### config.mk
export PLATFORM = ihp-sg13g2
export DESIGN_NAME = logic_gate_pipe
export DESIGN_NICKNAME = d
export VERILOG_FILES = /design/src/rtl/logic_gate_pipe.sv
export SDC_FILE = /design/constraint.sdc
export NUM_CORES = 1
export LEC_CHECK = 0
export ABC_CLOCK_PERIOD_IN_PS = 2450
export BUFFER_PORTS_ARGS = -buffer_cell sg13g2_buf_2
export CAP_MARGIN = 20
export CORE_MARGIN = 17
export CORE_UTILIZATION = 57
export CTS_CLUSTER_SIZE = 6
export DETAILED_ROUTE_END_ITERATION = 7
export HOLD_SLACK_MARGIN = 0.06
export PLACE_DENSITY = 0.81
export SYNTH_ARGS = -nofsm -noshare
export SYNTH_HDL_FRONTEND = slang
export SYNTH_SLANG_ARGS = --single-unit
### constraint.sdc
create_clock -name clk -period 2.45 [get_ports clk]
set_input_delay 0.245 -clock clk [delete_from_list [all_inputs] [get_ports clk]]
set_output_delay 0.245 -clock clk [all_outputs]
set_load 0.02 [all_outputs]
### src/rtl/logic_gate_pipe.sv
// Selectable bitwise logic over N_CH channels, carried through an elastic STAGES-deep pipeline.
// Latency STAGES cycles; in_ready drops only when every slot is full and the tail is stalled.
module logic_gate_pipe #(
    parameter int WIDTH  = 8,
    parameter int N_CH   = 4,
    parameter int STAGES = 2,
    parameter int CNT_W  = 16
) (
    input  logic                    clk,
    input  logic                    rst,
    input  logic                    in_valid,
    output logic                    in_ready,
    input  logic [N_CH*WIDTH-1:0]   in_a,
    input  logic [N_CH*WIDTH-1:0]   in_b,
    input  logic [2:0]              in_op,
    output logic                    out_valid,
    input  logic                    out_ready,
    output logic [N_CH*WIDTH-1:0]   out_r,
    output logic [N_CH-1:0]         out_ones,
    output logic [N_CH-1:0]         out_zero,
    output logic                    out_err,
    input  logic                    clear_cnt,
    output logic [CNT_W-1:0]        txn_cnt
);

    localparam int DW = N_CH * WIDTH;

    typedef struct packed {
        logic [DW-1:0]   res;
        logic [N_CH-1:0] ones;
        logic [N_CH-1:0] zero;
        logic            err;
    } beat_t;

    beat_t             w_new;
    beat_t             w_src [STAGES];
    beat_t             r_dat [STAGES];
    logic [STAGES-1:0] r_vld;
    logic [STAGES-1:0] w_adv;
    logic [STAGES-1:0] w_in;
    logic [CNT_W-1:0]  r_cnt;
    logic              w_out_hs;

    always_comb begin
        w_new = '0;
        case (in_op)
            3'd0:    w_new.res = in_a & in_b;
            3'd1:    w_new.res = in_a | in_b;
            3'd2:    w_new.res = in_a ^ in_b;
            3'd3:    w_new.res = ~(in_a & in_b);
            3'd4:    w_new.res = ~(in_a | in_b);
            3'd5:    w_new.res = ~(in_a ^ in_b);
            3'd6:    w_new.res = in_a;
            default: w_new.err = 1'b1;
        endcase
        for (int k = 0; k < N_CH; k++) begin
            w_new.ones[k] = &w_new.res[k*WIDTH +: WIDTH];
            w_new.zero[k] = ~|w_new.res[k*WIDTH +: WIDTH];
        end
    end

    // A slot moves on if the sink takes the tail or any later slot has a hole to absorb it.
    always_comb begin
        logic v_hole_after;
        v_hole_after = 1'b0;
        w_adv        = '0;
        for (int i = STAGES - 1; i >= 0; i--) begin
            w_adv[i]     = r_vld[i] && (out_ready || v_hole_after);
            v_hole_after = v_hole_after || !r_vld[i];
        end
    end

    assign in_ready = !r_vld[0] || w_adv[0];

    always_comb begin
        w_in = '0;
        for (int i = 0; i < STAGES; i++) begin
            w_src[i] = r_dat[i];
        end
        w_in[0]  = in_valid && in_ready;
        w_src[0] = w_new;
        for (int i = 1; i < STAGES; i++) begin
            w_in[i]  = w_adv[i-1];
            w_src[i] = r_dat[i-1];
        end
    end

    always_ff @(posedge clk or posedge rst) begin
        if (rst) begin
            r_vld <= '0;
            for (int i = 0; i < STAGES; i++) begin
                r_dat[i] <= '0;
            end
        end else begin
            for (int i = 0; i < STAGES; i++) begin
                if (w_in[i]) begin
                    r_vld[i] <= 1'b1;
                    r_dat[i] <= w_src[i];
                end else if (w_adv[i]) begin
                    r_vld[i] <= 1'b0;
                end
            end
        end
    end

    assign out_valid = r_vld[STAGES-1];
    assign out_r     = r_dat[STAGES-1].res;
    assign out_ones  = r_dat[STAGES-1].ones;
    assign out_zero  = r_dat[STAGES-1].zero;
    assign out_err   = r_dat[STAGES-1].err;

    assign w_out_hs = out_valid && out_ready;

    always_ff @(posedge clk or posedge rst) begin
        if (rst) begin
            r_cnt <= '0;
        end else if (clear_cnt) begin
            r_cnt <= '0;
        end else if (w_out_hs && (r_cnt != '1)) begin
            r_cnt <= r_cnt + CNT_W'(1);
        end
    end

    assign txn_cnt = r_cnt;

endmodule

==> impl_metrics.env <==
export IMPL_drv_fanout=1
export IMPL_worst_r2r_endpoint="txn_cnt[13]"
export IMPL_critPathLaunchType="input port"
export IMPL_cts_tree="done"
export IMPL_clk_latency_ns=0.30
export IMPL_arrival_ns=1.68
export IMPL_crit_required_ns=2.61
export IMPL_dp_cells=859
export IMPL_yosysWarnings=1
export IMPL_worst_pin_slew_ns=0.2867
export IMPL_grt_remaining_overflow=0
export IMPL_cts_made_buffers=17
export IMPL_synth_fp_nets=815
export IMPL_area_delta_synth_final_pct=15.16
export IMPL_status="finished, violations left"
export IMPL_syn_inst=743
export IMPL_hp_start="in_valid"
export IMPL_io_buffer_count=130
export IMPL_ctsResizeCount=0
export IMPL_cpPeakStageDelay_ns=0.20
export IMPL_nWellTaps=0
export IMPL_end_kind="flop"
export IMPL_grt_pass1_vias=5880
export IMPL_instances_no_fill=889
export IMPL_ys_ff_latch=100
export IMPL_numClockSinks=100
export IMPL_syn_area_um2=11580
export IMPL_yosysTopAreaCell="dfrbpq_1"
export IMPL_violations="max-fanout violations"
export IMPL_dr_pass1_iters=4
export IMPL_finalSetupViolCount=0
export IMPL_diodes=0
export IMPL_drv_cap=0
export IMPL_dpl_hpwl_um=19890
export IMPL_slowest_stage="buf_1"
export IMPL_avgSynthCellArea_um2=15.59
export IMPL_min_path_type="input port to flop"
export IMPL_drive_gt1_share_pct=17.44
export IMPL_path_clk_slew_ns=0.03
export IMPL_core_area_um2=19870
export IMPL_hold_violations=0
export IMPL_timing_final_crit_share_pct=61.87
export IMPL_power_density_nw_per_um2=369.5
export IMPL_crit_top_cell="buf_1"
export IMPL_layout_commonest_cell="buf_2"
export IMPL_seq_area_frac_synth_pct=42.30
export IMPL_synth_cell_types=30
export IMPL_routed_via_density=6.606
export IMPL_crit_type="input port to flop"
export IMPL_cpLargestDelayFamily="buffers and inverters"
export IMPL_grt_max_degree=17
export IMPL_start_util_pct=58.29
export IMPL_max_freq_ghz=0.6597
export IMPL_io_pins=131
export IMPL_drt_iter0_drc=564
export IMPL_num_rows=37
export IMPL_vdd_drop_max_uv=6537
export IMPL_ant_nets=0
export IMPL_nNetsFinal=951
export IMPL_grtUsageTotal_pct=10.73
export IMPL_place_congestion=0.5615
export IMPL_drc=0
export IMPL_wl_um=24630
export IMPL_vias=5873
export IMPL_synth_top_cell_area_share_pct=42.30
export IMPL_fin_tns_setup_ns=0
export IMPL_rsz0062_at_grt="false"
export IMPL_die_y_um=176.6
export IMPL_slew_viol_final=0
export IMPL_cp_buffers_inverters=5
export IMPL_mostFrequentLayoutCells="buf_2, dfrbpq_1, mux2_1, buf_1, o21ai_1"
export IMPL_max_slew_margin_rel_pct=88.57
export IMPL_grt_pass1_wl_um=39100
export IMPL_holdPathStages=2
export IMPL_netlist_top_cells_area="dfrbpq_1, mux2_1, o21ai_1"
export IMPL_cts_root_buffer="buf_8"
export IMPL_postCtsSetupRepairBufs=0
export IMPL_die_area_um2=31170
export IMPL_reg2regPathDepth=6
export IMPL_r2r_start="txn_cnt[0]"
export IMPL_leakagePower_nw=497.6
export IMPL_r2r_slack_ns=1.10
export IMPL_die_width_um=176.6
export IMPL_antenna_found_initial=0
export IMPL_cp_cell_sequence="buf_2, buf_1, buf_1, buf_1, buf_1, o21ai_1, a21oi_1, and4_1, nand3_1, o21ai_1"
export IMPL_h_tree_depth=4
export IMPL_period_minus_slack_ns=1.516
export IMPL_worst_path_max_fanout=8
export IMPL_hold_end="r_vld[0]"
export IMPL_fin_skew_ns=0.01061
export IMPL_routedWlPerCell_um=27.70
export IMPL_clock_path_buffers=2
-- how the worst max path moves through the flow --
stage | slack, ns | cells after the start | from | to
after floorplan | 0.28 | 1 | rst | out_err
after global placement | 0.76 | 10 | in_op[1] | r_dat[49]
after detailed placement | 0.69 | 10 | in_op[0] | r_dat[49]
after CTS | 0.99 | 10 | in_op[0] | r_dat[49]
after global routing | 0.83 | 10 | in_op[0] | r_dat[49]
final | 0.93 | 10 | in_op[0] | r_dat[49]
-- cell type report --
type / instances / area [µm²]
fill: 964 / 6532
multi-input combinational: 543 / 5826
sequential: 100 / 4899
timing repair buffer: 205 / 1735
clock buffer: 17 / 749.3
clock inverter: 12 / 65.32
inverter: 12 / 65.32
-- metrics by stage --
step | worst slack [ns] | power (mW) | utilization [%] | instance area, µm² | hold WS (ns)
after global placement | 0.7562 | 3.430 | 62.95 | 12510 | 0.2738
after global routing | 0.8328 | 5.102 | 67.13 | 13340 | 0.1222
after detailed placement | 0.6854 | 3.469 | 62.95 | 12510 | 0.2776
final | 0.9341 | 4.929 | 67.13 | 13340 | 0.1250
after floorplan | 0.2754 | 3.213 | - | 11580 | 0.2605
after CTS | 0.9945 | 4.954 | 67.13 | 13340 | 0.1027
-- timing repair --
action | in CTS | in global routing
endpoints found under the setup margin | 0 | 0
hold endpoints to repair | 1 | 0
hold buffers | 1 | 0
-- logic make-up (layout without fill, tap and decap cells) --
logic type | count (synthesis) | count (layout) | share of synthesized area [%]
XOR/XNOR | 12 | 12 | 1.504
AND/OR/NAND/NOR | 258 | 258 | 19.93
flip-flops | 100 | 100 | 42.30
AO/OA/AOI/OAI | 188 | 188 | 15.54
buffers and inverters | 100 | 246 | 7.410
multiplexers | 85 | 85 | 13.32
-- synth_stat cells --
cell,instances
dfrbpq_1,100
mux2_1,85
o21ai_1,72
a21oi_1,67
buf_1,61
nand2_1,61
a22oi_1,45
and2_1,34
nor2_1,33
or2_1,31
nor2b_1,20
nor3_1,20
nand3_1,19
buf_2,16
nand4_1,13
inv_1,12
and4_1,7
buf_4,6
xnor2_1,6
xor2_1,6
and3_1,5
buf_8,5
nand2b_1,5
a21o_1,4
nand3b_1,3
nor3_2,2
nor4_2,2
nand2_2,1
nor2_2,1
nor2b_2,1
-- where the power goes --
group	total, mW	internal [mW]	switching (mW)
clock network	1.48	0.993	0.488
logic	0.810	0.371	0.438
registers	2.64	2.54	0.0949
total	4.93	3.91	1.02
-- sequential cells by signal, summed over array words and instances, names as in the netlist --
register  count
r_dat        41
out_r        32
txn_cnt      16
out_ones      4
out_zero      4
r_vld         2
out_err       1
-- worst register-to-register path: cells and delay by family, from the launching register on --
| family | cells | stage delay [ns] |
|---|---|---|
| DFF | 1 | 0.23 |
| AOI/OAI and AO/OA | 1 | 0.07 |
| and+or+nand+nor | 5 | 0.93 |
-- metal layers --
| layer | wire length (µm) | up-vias | GRT usage [%] |
|---|---|---|---|
| Metal1 | - | 2941 | - |
| Metal2 | 13180 | 2710 | 28.40 |
| Metal3 | 10290 | 217 | 15.57 |
| Metal4 | 1120 | 5 | 0.5218 |
| Metal5 | 36 | - | 0 |
No activity file was read; power rests on OpenSTA's default activity.
